===== config.mk =====
export PLATFORM = asap7
export DESIGN_NAME = beat_tempo_estimator
export DESIGN_NICKNAME = d
export VERILOG_FILES = /design/src/rtl/baton_pkg.sv /design/src/rtl/interval_avg4.sv /design/src/rtl/beat_tempo_estimator.sv
export SDC_FILE = /design/constraint.sdc
export NUM_CORES = 1
export LEC_CHECK = 0
export BUFFER_PORTS_ARGS = -buffer_cell BUFx2_ASAP7_75t_R
export CORE_UTILIZATION = 47
export CORNER = WC
export DETAILED_ROUTE_END_ITERATION = 8
export PLACE_DENSITY_LB_ADDON = 0.25
export SETUP_SLACK_MARGIN = 40.0
export SYNTH_ARGS = -nofsm -noshare
export SYNTH_HDL_FRONTEND = slang
export SYNTH_HIERARCHICAL = 1
export SYNTH_MINIMUM_KEEP_SIZE = 0
export SYNTH_SLANG_ARGS = --single-unit

===== constraint.sdc =====
# times in ps, capacitances in fF
create_clock -name clk_camera_in -period 2560 [get_ports clk_camera_in]
set_clock_uncertainty 5 [all_clocks]
set_input_delay 128 -clock clk_camera_in [delete_from_list [all_inputs] [get_ports clk_camera_in]]
set_output_delay 128 -clock clk_camera_in [all_outputs]
set_load 3 [all_outputs]

===== src/rtl/baton_pkg.sv =====
// Shared types and constants for the beat tempo estimator.
package baton_pkg;

    // Default width of the interval counter and of the period output.
    localparam int BEAT_CNT_W = 24;

    // Tracking state: nothing seen, buffer filling, buffer full.
    typedef enum logic [1:0] {
        ST_IDLE  = 2'd0,
        ST_PRIME = 2'd1,
        ST_TRACK = 2'd2
    } beat_state_e;

endpackage


===== src/rtl/interval_avg4.sv =====
// Four-entry circular interval buffer with a two-stage moving average.
// The sum is formed from the buffer contents as they will be after the
// current write, so the averaged value appears two cycles after the strobe.
module interval_avg4
    import baton_pkg::*;
#(
    parameter int W = BEAT_CNT_W
) (
    input  logic         i_clk,
    input  logic         i_rst,
    input  logic         i_clr,       // drop pointer and validity (tracking lost)
    input  logic         i_wr,        // store i_interval at the write pointer
    input  logic         i_full,      // this write leaves four valid entries
    input  logic [W-1:0] i_interval,
    output logic [W-1:0] o_avg,
    output logic         o_valid
);

    logic [W-1:0] r_buf [4];
    logic [1:0]   r_ptr;
    logic [W+1:0] r_sum;
    logic         r_sum_vld;
    logic [W-1:0] r_avg;
    logic         r_valid;
    logic [W+1:0] w_sum_next;

    // Sum of the buffer with the incoming interval substituted at the pointer.
    always_comb begin
        w_sum_next = '0;
        for (int i = 0; i < 4; i++) begin
            if (r_ptr == 2'(i)) begin
                w_sum_next = w_sum_next + {2'b00, i_interval};
            end else begin
                w_sum_next = w_sum_next + {2'b00, r_buf[i]};
            end
        end
    end

    // Buffer write, sum stage and divide-by-four stage.
    always_ff @(posedge i_clk) begin
        if (i_rst) begin
            for (int i = 0; i < 4; i++) begin
                r_buf[i] <= '0;
            end
            r_ptr     <= '0;
            r_sum     <= '0;
            r_sum_vld <= 1'b0;
            r_avg     <= '0;
            r_valid   <= 1'b0;
        end else begin
            r_sum_vld <= 1'b0;
            if (i_clr) begin
                r_ptr   <= '0;
                r_valid <= 1'b0;
            end else begin
                if (i_wr) begin
                    r_buf[r_ptr] <= i_interval;
                    r_ptr        <= r_ptr + 2'd1;
                    r_sum        <= w_sum_next;
                    r_sum_vld    <= i_full;
                end
                if (r_sum_vld) begin
                    r_avg   <= W'(r_sum >> 2);
                    r_valid <= 1'b1;
                end
            end
        end
    end

    assign o_avg   = r_avg;
    assign o_valid = r_valid;

endmodule


===== src/rtl/beat_tempo_estimator.sv =====
// Beat tempo estimator: measures the spacing of baton direction-change
// pulses, averages the last four intervals and emits subdivision ticks
// phase-locked to incoming beats.
module beat_tempo_estimator
    import baton_pkg::*;
#(
    parameter int CNT_W       = BEAT_CNT_W,
    parameter int MIN_BEAT    = 16,
    parameter int MAX_BEAT    = 2**CNT_W - 1,
    parameter int SUBDIV_LOG2 = 2
) (
    input  logic             clk_camera_in,
    input  logic             rst_in,
    input  logic             beat_in,
    output logic [CNT_W-1:0] period_out,
    output logic             period_valid_out,
    output logic             tick_out,
    output logic             timeout_out,
    output logic [1:0]       state_dbg_out
);

    localparam logic [CNT_W-1:0] MIN_C = CNT_W'(MIN_BEAT);
    localparam logic [CNT_W-1:0] MAX_C = CNT_W'(MAX_BEAT);

    beat_state_e      r_state;
    beat_state_e      w_state_next;
    logic [CNT_W-1:0] r_cnt;
    logic [2:0]       r_fill;
    logic             r_timeout;
    logic [CNT_W-1:0] r_phase;

    logic             w_timeout;
    logic             w_accept;
    logic             w_store;
    logic             w_realign;
    logic             w_full;
    logic [CNT_W-1:0] w_avg;
    logic             w_avg_valid;
    logic [CNT_W-1:0] w_sub;
    logic             w_wrap;

    // Beat qualification: debounce outside IDLE, and a timeout beat restarts
    // the sequence instead of being stored.
    always_comb begin
        w_timeout = (r_state != ST_IDLE) && (r_cnt == MAX_C);
        w_accept  = beat_in && ((r_state == ST_IDLE) || (r_cnt >= MIN_C));
        w_store   = w_accept && (r_state != ST_IDLE) && !w_timeout;
        w_realign = w_store && (r_state == ST_TRACK);
        w_full    = (r_fill >= 3'd3);
    end

    // Next-state logic.
    always_comb begin
        w_state_next = r_state;
        case (r_state)
            ST_IDLE: begin
                if (w_accept) w_state_next = ST_PRIME;
            end
            ST_PRIME: begin
                if (w_timeout) w_state_next = beat_in ? ST_PRIME : ST_IDLE;
                else if (w_store && (r_fill == 3'd3)) w_state_next = ST_TRACK;
            end
            ST_TRACK: begin
                if (w_timeout) w_state_next = beat_in ? ST_PRIME : ST_IDLE;
            end
            default: w_state_next = ST_IDLE;
        endcase
    end

    // State register, interval counter, fill count and timeout pulse.
    always_ff @(posedge clk_camera_in) begin
        if (rst_in) begin
            r_state   <= ST_IDLE;
            r_cnt     <= '0;
            r_fill    <= '0;
            r_timeout <= 1'b0;
        end else begin
            r_state   <= w_state_next;
            r_timeout <= w_timeout;
            if (w_accept) begin
                r_cnt <= CNT_W'(1);
            end else if (r_cnt != MAX_C) begin
                r_cnt <= r_cnt + CNT_W'(1);
            end
            if (w_timeout) begin
                r_fill <= '0;
            end else if (w_store && (r_fill != 3'd4)) begin
                r_fill <= r_fill + 3'd1;
            end
        end
    end

    interval_avg4 #(
        .W (CNT_W)
    ) u_avg (
        .i_clk      (clk_camera_in),
        .i_rst      (rst_in),
        .i_clr      (w_timeout),
        .i_wr       (w_store),
        .i_full     (w_full),
        .i_interval (r_cnt),
        .o_avg      (w_avg),
        .o_valid    (w_avg_valid)
    );

    // Subdivision wrap detection; >= keeps the phase bounded if the period shrinks.
    always_comb begin
        w_sub  = period_out >> SUBDIV_LOG2;
        w_wrap = period_valid_out && (w_sub != '0) && (r_phase >= w_sub - CNT_W'(1));
    end

    // Phase counter: held at zero while invalid, restarted on wrap or beat.
    always_ff @(posedge clk_camera_in) begin
        if (rst_in) begin
            r_phase <= '0;
        end else if (!period_valid_out || w_realign || w_wrap) begin
            r_phase <= '0;
        end else begin
            r_phase <= r_phase + CNT_W'(1);
        end
    end

    assign period_out       = w_avg;
    assign period_valid_out = w_avg_valid;
    assign tick_out         = period_valid_out && (w_sub != '0) && (w_realign || w_wrap);
    assign timeout_out      = r_timeout;
    assign state_dbg_out    = r_state;

endmodule


## Yosys cells after proc, flatten, opt, wreduce, memory -nomap -nowiden

Memories as Yosys holds them, arrays and structs flattened.
Index checks and enable logic that the tools add are counted.

| storage, ports and cells | value |
|---|---|
| bits in registers | 108 |
| bits in writable memories | 96 |
| memories kept | 1 |

| cells by class | value |
|---|---|
| add/subtract/negate cells | 11 |
| magnitude comparators | 3 |
| eq/ne operators | 12 |
| mux-type cells | 21 |
| bitwise logic cells | 2 |
| reductions and logical operators | 29 |

Memory list:

| memory | depth | bits a word | read ports | clocked after memory_dff | write ports | line | source |
|---|---|---|---|---|---|---|---|
| u_avg.r_buf | 4 | 24 | 4 | 0 | 4 | interval_avg4.sv:19 | `logic [W-1:0] r_buf [4];` |

Operators with widths:

| operator | count |
|---|---|
| adder 26 x 24 -> 26 bit | 4 |
| 2-to-1 mux 26 bit | 3 |
| adder 24 x 24 -> 25 bit | 2 |
| adder 24 x 1 -> 24 bit, second input constant | 2 |
| 2-to-1 mux 24 bit | 2 |
| equality test 24 bit, second input constant | 1 |
| >= comparator 24 bit | 1 |
| >= comparator 24 x 5 -> 1 bit, second input constant | 1 |
| != test 24 bit, second input constant | 1 |
| nonzero test 24 bit | 1 |
| OR reduction 24 bit | 1 |
| subtractor 22 x 1 -> 23 bit, second input constant | 1 |
| logical AND 1 bit | 10 |
| 2-to-1 mux 1 bit | 10 |
| 2-to-1 mux 2 bit | 5 |
| equality test 2 bit, second input constant | 3 |
| != test 3 bit, second input constant | 2 |
| case mux 2 bit (3 select lines) | 1 |
| OR reduction 2 bit | 3 |
| equality test 2 x 1 -> 1 bit, second input constant | 2 |
| zero test 2 bit | 2 |
| logical OR 1 bit | 4 |
| != test 2 bit, second input constant | 2 |
| AND reduction 2 bit | 2 |
| other kinds (9) | 12 |

## Longest topological paths before layout

Gate-level depths: netlist of run 1.

| depth | value |
|---|---|
| word-level depth | 11 |
| gate-level depth with buffers | 31 |
| mapped depth without buffers | 24 |

## Hierarchy

The synthesis of run 1 kept the hierarchy.

Modules (own cells, without submodules):

| module | times used | cells each | area each (um^2) | sequential area each (um^2) |
|---|---|---|---|---|
| interval_avg4 | 1 | 1857 | 216.615 | 43.157 |
| beat_tempo_estimator | 1 | 470 | 56.847 | 15.746 |

## Worst setup path before layout of run 1

Ideal clock, no wire load.

| timing | value |
|---|---|
| path type | register to register |
| start point | register u_avg.r_ptr[1] |
| end point | register u_avg.r_sum[25] |
| setup time | 28.1 ps |
| arrival time | 1479.9 ps |
| data required time | 2526.9 ps |
| setup slack | 1047.0 ps |
| cell stages (with the launch flop) | 32 |
| buffers on the path | 12 |
| period minus slack after synthesis | 1513.0 ps |
| cell sequence | DFFHQNx1 > BUFx6f > BUFx3 > BUFx3 > BUFx3 > BUFx2 > BUFx3 > BUFx2 > NOR2x1 > BUFx2 > BUFx2 > BUFx2 > BUFx2 > BUFx2 > OA21x2 > OA211x2 > AO21x1 > FAx1 > INVx1 > FAx1 > MAJx2 > MAJx2 > FAx1 > AO31x2 > AO22x1 > AO21x1 > AOI221x1 > OR5x1 > NAND2x1 > AO211x2 > AND5x1 > AO21x2 |

| between the ends | value |
|---|---|
| word-level cells in the longest chain between the ends | 8 |
| elaborated cells between the ends (all ways) | 14 |

Ends and longest elaborated chain:

| what | line | source |
|---|---|---|
| from (decl) | interval_avg4.sv:20 | `logic [1:0] r_ptr;` |
| from (signal assigned) | interval_avg4.sv:58 | `r_ptr <= r_ptr + 2'd1;` |
| zero test 2 bit | interval_avg4.sv:31 | `if (r_ptr == 2'(i)) begin` |
| 2-to-1 mux 24 bit | interval_avg4.sv:31 |  |
| adder 24 x 24 -> 25 bit, on equally long branches | interval_avg4.sv:34, interval_avg4.sv:32 |  |
| 2-to-1 mux 26 bit | interval_avg4.sv:31 |  |
| adder 26 x 24 -> 26 bit, on equally long branches | interval_avg4.sv:34, interval_avg4.sv:32 |  |
| 2-to-1 mux 26 bit | interval_avg4.sv:31 |  |
| adder 26 x 24 -> 26 bit, on equally long branches | interval_avg4.sv:34, interval_avg4.sv:32 |  |
| 2-to-1 mux 26 bit * | interval_avg4.sv:31 |  |
| to (signal assigned) | interval_avg4.sv:59 | `r_sum <= w_sum_next;` |
| to (decl) | interval_avg4.sv:21 | `logic [W+1:0] r_sum;` |

Every way passes the cells marked *; elsewhere a longest branch is shown, timed or not.
A chain may end at the register's enable or synchronous reset.

## Worst setup path after layout of run 1

Ends and elaborated chain as after synthesis.

==> results of run 1 <==
kinds of logic (layout without fill, tap and decap cells):
group	after synthesis	count (layout)	synth area share
xor gates and xnor gates	173	173	0.1017
and+or+nand+nor	779	779	0.2665
adders and majority gates	52	52	0.02655
DFF	202	202	0.2154
AOI/OAI and AO/OA	607	607	0.2735
buffers and inverters	514	297	0.1164
cell type report:
| cell class | instances | area (µm²) | area share |
|---|---|---|---|
| clock buffer | 17 | 4.928 | 0.01851 |
| sequential | 202 | 58.96 | 0.2215 |
| multi-input combinational | 1611 | 182.7 | 0.6864 |
| clock inverter | 9 | 1.094 | 0.004108 |
| tap | 178 | 5.190 | 0.01950 |
| timing repair buffer | 42 | 3.251 | 0.01221 |
| inverter | 229 | 10.05 | 0.03774 |
layer usage:
layer | part of all wire | routed length, µm
M5 | 0.015 | 86
M7 | 0 | 0
M6 | 0 | 0
M4 | 0.069 | 393
M3 | 0.51 | 2870
M2 | 0.41 | 2314
worst max-delay path: cells and delay by family (launching register included):
kind | cells | cell delay, ps
AND/OR/NAND/NOR | 6 | 386
flip-flops | 1 | 190
AO/OA/AOI/OAI | 7 | 302
buffers and inverters | 4 | 300
adder cells (fa/ha/maj) | 7 | 379
sequential cells by signal, summed over array words and instances (netlist names):
signal	flops
r_cnt	24
u_avg/r_sum	24
u_avg/o_valid	1
r_fill	3
u_avg/o_avg	24
u_avg/r_buf	96
timeout_out	1
u_avg/r_ptr	2
u_avg/r_sum_vld	1
state_dbg_out	2
r_phase	24
how the worst max path moves through the flow:
| stage | from | to | slack, ps | cells after the start |
|---|---|---|---|---|
| finish | u_avg/r_ptr[1]$_SDFFE_PP0P_ | u_avg/r_sum[25]$_SDFFE_PP0P_ | 959 | 24 |
| global route | u_avg/r_ptr[1]$_SDFFE_PP0P_ | u_avg/r_sum[25]$_SDFFE_PP0P_ | 896 | 24 |
| CTS | u_avg/r_ptr[1]$_SDFFE_PP0P_ | u_avg/r_sum[25]$_SDFFE_PP0P_ | 965 | 24 |
| detailed placement | u_avg/r_ptr[1]$_SDFFE_PP0P_ | u_avg/r_sum[25]$_SDFFE_PP0P_ | 971 | 24 |
| global placement | u_avg/r_ptr[1]$_SDFFE_PP0P_ | u_avg/r_sum[25]$_SDFFE_PP0P_ | 1000 | 24 |
| floorplan | u_avg/r_ptr[1]$_SDFFE_PP0P_ | u_avg/r_sum[25]$_SDFFE_PP0P_ | 1047 | 31 |
report_power, final:
| group | switching [mW] | internal [mW] | total [mW] |
|---|---|---|---|
| Combinational | 0.0142 | 0.0113 | 0.0287 |
| Sequential | 0.00122 | 0.0753 | 0.0770 |
| Clock | 0.0300 | 0.0335 | 0.0637 |
layout by cell type (no fill, tap or decap), types with 95 or more instances in the layout:
master and count:
INVx1 227, DFFHQNx1 200, NAND2x1 173, AO21x1 129
AND2x2 121, XNOR2x2 112, AO32x1 107, AND3x1 99
OR3x1 98, OA211x2 95
per-stage QoR:
stage                     hold WS, ps  instances  utilization
after global placement          88.78       2262       0.4495
after CTS                       59.24       2288       0.4599
after global routing            59.25       2288       0.4599
after detailed placement        89.68       2262       0.4495
after floorplan                 93.37       2327            -
final                           65.99       2288       0.4599
==> summary.txt, run 1 <==
Status
  • Status: finished clean

GRT
  • Gr busiest metal: M2
  • M3 Use GR: 0.2089
  • Largest net degree at the start of global routing: 85
  • Grt M2 use: 0.2363
  • Gr usage total: 0.09775
  • Vias in the first global route: 17,130
  • First-pass GRT wire length: 8796 µm
  • M4 Use GR: 0.01283
  • Total gr overflow: 0

Critical path
  • Worst reg-to-reg path cell count: 24
  • Setup CP Type: reg2reg
  • Most used cell, CP: FAx1
  • Worst EP required: 2651 ps
  • CP cell instances: INVx2 -> BUFx2 -> NAND2x1 -> NOR2x1 -> AO21x1 -> OR2x2 -> FAx1 -> INVx1 -> FAx1 -> FAx1 -> INVx1 -> FAx1 -> MAJx2 -> MAJx2 -> FAx1 -> AO31x2 -> AO22x1 -> AO21x1 -> AOI221x1 -> OR5x1 -> NAND2x1 -> AO211x2 -> AND5x1 -> AO21x2
  • Critical path arrival: 1692 ps
  • Slowest cell on the critical path: DFFHQNx3
  • Critical Path Fanout Max: 49
  • Worst setup SP type: register
  • R2R Setup Slk: 959 ps
  • Crit end category: register
  • Max incr delay on CP: 190 ps
  • FF-to-FF Start: u_avg/r_ptr[1]$_SDFFE_PP0P_
  • R2r endpoint: u_avg/r_sum[25]$_SDFFE_PP0P_

Clock network
  • # clock sinks: 202
  • CTS tree: built
  • Post-CTS setup buffers: 0
  • Clock slew at reported path FFs: 21 ps
  • Gates resized, CTS repair: 0
  • Clk buf depth: 3
  • Cts bufs inserted: 15
  • Skew-Pair Late Insertion Delay: 123 ps
  • Root Driver: BUFx8
  • Hold buffers post-CTS: 0
  • Htree depth: 1

Synthesis
  • Commonest cells post-synth: 260 x BUFx2, 228 x INVx1, 202 x DFFHQNx1
  • Mapped cell area: 273.5 µm²
  • Mapped Cells: 2,327
  • Yosys warns: 33
  • Count leader, synth: BUFx2
  • Ys async rst share: 0
  • Post-Syn Area per Cell: 0.1175 µm²
  • Area leader, netlist: DFFHQNx1
  • Synth Flop Type: DFFHQNx1
  • Flops & latches, synth: 202
  • Net Count, Synth: 2,336
  • Area fraction of the dominant cell type after synthesis: 0.2154
  • Cell variety after synth: 54
  • Top cells by area, synth: DFFHQNx1 22%, BUFx2 6.9%, XNOR2x2 6.6%, NAND2x1 5.5%, AO32x1 4.6%
  • Sequential fraction of the synthesis area: 0.2154

Detailed routing
  • TritonRoute pass-1 iters: 6
  • Vias per cell: 8.487
  • DR vias: 19,420
  • Routed wire length: 5664 µm
  • Routed WL per cell: 2.476 µm
  • Remaining DRCs: 0
  • Post-DRT Antenna Nets: 0
  • Starting DRT DRC Count: 472

Job
  • Max_cap viols: 0

Floorplan
  • Die ar.: 682.3 µm²
  • Std cell rows: 89
  • Core footprint: 578.7 µm²
  • Die width: 26.12 µm
  • Die height: 26.12 µm
  • Initial cell density of the core: 0.4725
  • I/O Pins: 32

Hold path
  • Hold Path Sink: state_dbg_out[0]$_SDFFE_PP0P_
  • Worst hold path cell count: 3
  • Min-Delay Path Class: in2reg
  • Hold path startpoint: beat_in

Final layout
  • Synthesis-to-finish area growth: -2.660%
  • Fraction of final layout cells sized beyond drive strength 1: 0.3336
  • N_diodes: 0
  • Finished Cell Area: 266.2 µm²
  • Fillers: 2,918
  • Final #Nets: 2,110

STA
  • Least-Margin Pin Slew: 260.3 ps
  • Slew Viols, Final: 0
  • Fin crit period: 1601 ps
  • Final period utilization: 0.6254
  • Relative slew slack: 0.1866
  • Final worst slack: 959.0 ps
  • RSZ-0062 raised after global routing: no
  • Fmax: 624.6 MHz
  • Setup TNS: 0 ps
  • Final setup vio count: 0
  • Final Hold Viols: 0

Power and ir drop
  • Power density cells: 636.2 mW/mm²
  • Final Power: 0.1693 mW
  • Lkg Pwr: 3833 nW
  • Maximum VDD drop: 367.8 µV

Placed design
  • Placer Congestion: 0.5904
  • Area post-placement: 260.2 µm²
  • Worst slack, placed: 971.2 ps
  • Port bufs: 31
  • Final HPWL DP: 4277 µm
Power figures use the tool's default switching activity.
==> run 2: changes to the inputs <==
==> constraint.sdc (replaced) <==
# times in ps, capacitances in fF
create_clock -name clk_camera_in -period 1650 [get_ports clk_camera_in]
set_clock_uncertainty 5 [all_clocks]
set_input_delay 82.5 -clock clk_camera_in [delete_from_list [all_inputs] [get_ports clk_camera_in]]
set_output_delay 82.5 -clock clk_camera_in [all_outputs]
set_load 3 [all_outputs]
==> run 2 against run 1 <==
  * Combinational power grew 50%
  * Setup slack got worse by 700 ps
  * Non-clock buffer count is 7 higher
  * Highest routed layer is now M7
  * Sequential share of layout area is 0.11 points lower
  * Design area is 0.51% higher
  * First-iteration DRC count up 27%
  * Clock power rose by 65%
  * Die area stayed put
==> summary.txt, run 2 (synthesized netlist as in run 1, its figures left out) <==
GRT
  • Vias in the first global route: 17,130
  • Total gr overflow: 0
  • First-pass GRT wire length: 8996 µm
  • Largest net degree at the start of global routing: 89
  • Gr usage total: 0.1009

STA
  • RSZ-0062 raised after global routing: no
  • Final worst slack: 261.6 ps
  • Final Hold Viols: 0
  • Final period utilization: 0.8414
  • Fin crit period: 1388 ps
  • Slew Viols, Final: 0
  • Final setup vio count: 0
  • Fmax: 720.3 MHz
  • Least-Margin Pin Slew: 228.9 ps
  • Setup TNS: 0 ps
  • Relative slew slack: 0.2846

Clock network
  • Root Driver: BUFx8
  • CTS tree: built
  • Htree depth: 1
  • Clock slew at reported path FFs: 21 ps
  • Cts bufs inserted: 15
  • Gates resized, CTS repair: 0
  • Hold buffers post-CTS: 0
  • Clk buf depth: 3
  • # clock sinks: 202
  • Skew-Pair Late Insertion Delay: 123 ps
  • Post-CTS setup buffers: 0

Final layout
  • Commonest cells after routing, fill and taps aside: 227 x INVx1, 200 x DFFHQNx1, 173 x NAND2x1
  • N_diodes: 0
  • Max reg flops: 96
  • Commonest non-fill, non-tap cell in the layout: INVx1
  • Fin util: 0.4623
  • Biggest register: u_avg/r_buf
  • Final cell count without fillers: 2,295
  • Fraction of final layout cells sized beyond drive strength 1: 0.3359
  • Synthesis-to-finish area growth: -2.164%
  • Final #Nets: 2,117

Power and ir drop
  • Power share of the combinational group: 0.161
  • Maximum VDD drop: 655.4 µV
  • Int Pwr: 0.1937 mW
  • Switch share: 0.2611
  • Final Power: 0.2674 mW
  • Lkg Pwr: 3867 nW
  • Sequential Power Share: 0.446
  • Clock power share: 0.393
  • Switching power: 0.06981 mW
  • Power density cells: 999.3 mW/mm²

Critical path
  • Setup CP Type: reg2reg
  • Critical path arrival: 1480 ps
  • Critical Path Fanout Max: 25
  • Crit end category: register
  • Worst EP required: 1742 ps
  • Worst setup SP type: register

Detailed routing
  • Post-DRT Antenna Nets: 0
  • Routed wire length: 5854 µm
  • Vias per cell: 8.540
  • Starting DRT DRC Count: 598
  • DR vias: 19,600
  • Routed WL per cell: 2.551 µm
  • Remaining DRCs: 0
  • TritonRoute pass-1 iters: 4

Placed design
  • Worst slack, placed: 276.7 ps
  • Placer Congestion: 0.6094
  • Port bufs: 31
  • Final HPWL DP: 4398 µm
  • Placed Instances: 2,267

Floorplan
  • Die width: 26.12 µm
  • Die height: 26.12 µm
  • I/O Pins: 32
  • Initial cell density of the core: 0.4725
  • Die ar.: 682.3 µm²
  • Core footprint: 578.7 µm²
  • Std cell rows: 89

Status
  • Status: finished clean

Hold path
  • Min-Delay Path Class: in2reg

Job
  • Max_cap viols: 0
-- run 2: final timing paths --
| check | from | endpoint | slack, ps | depth (start not counted) |
|---|---|---|---|---|
| worst max-delay path | u_avg/r_ptr[1]$_SDFFE_PP0P_ | u_avg/r_sum[25]$_SDFFE_PP0P_ | 262 | 18 |
| worst min-delay path | beat_in | state_dbg_out[0]$_SDFFE_PP0P_ | 23 | 3 |
| worst max register to register | u_avg/r_ptr[1]$_SDFFE_PP0P_ | u_avg/r_sum[25]$_SDFFE_PP0P_ | 262 | 18 |
| worst min register to register | u_avg/r_buf[2][15]$_SDFFCE_PN0P_ | u_avg/r_buf[2][15]$_SDFFCE_PN0P_ | 90 | 2 |
-- run 2: power by group through the flow --
stage	Sequential (mW)	Combinational [mW]	Clock, mW
after floorplan	0.122	0.0409	0
after global placement	0.123	0.0424	0
after detailed placement	0.123	0.0428	0
after CTS	0.119	0.0428	0.107
after global routing	0.119	0.0448	0.110
final	0.119	0.0431	0.105
-- run 2: area by class of cell --
cell class	instances	area [µm²]
fill	2905	311.2
multi-input combinational	1611	182.7
sequential	202	58.96
inverter	229	10.05
clock buffer	22	5.817
tap	178	5.190
timing repair buffer	49	3.878
clock inverter	4	0.9331
-- run 2: worst max-delay path, stage by stage, from the launching register on --
cell and delay [ps]:
DFFHQNx3 150, INVx2 91, BUFx2 81, AND2x2 50
AOI221x1 86, AND4x1 130, AO211x2 77, NAND2x1 24
AO21x1 43, AO21x1 46, XNOR2x2 52, XNOR2x2 76
OA211x2 65, OR5x1 90, XOR2x2 69, AND5x1 65
AO211x2 53, AND5x1 64, AO21x2 26
-- run 2: metal layers --
layer | part of all wire | routed length, µm | global-route usage | vias up
M6 | 0 | 0 | 0 | 2
M2 | 0.42 | 2434 | 0.2507 | 10980
M5 | 0.016 | 93 | 0.01306 | 2
M4 | 0.071 | 414 | 0.01472 | 76
M3 | 0.50 | 2910 | 0.2086 | 905
M7 | 0.00017 | 1 | 0 | -
M1 | - | - | - | 7638
-- run 2: metrics by stage --
| stage | hold WS (ps) | instance area (µm²) |
|---|---|---|
| 2_1_floorplan | 68.82 | 273.5 |
| 3_3_place_gp | 88.86 | 260.5 |
| 3_5_place_dp | 89.88 | 260.5 |
| 4_1_cts | 15.96 | 267.3 |
| 5_1_grt | 15.26 | 267.5 |
| 6_report | 22.83 | 267.5 |
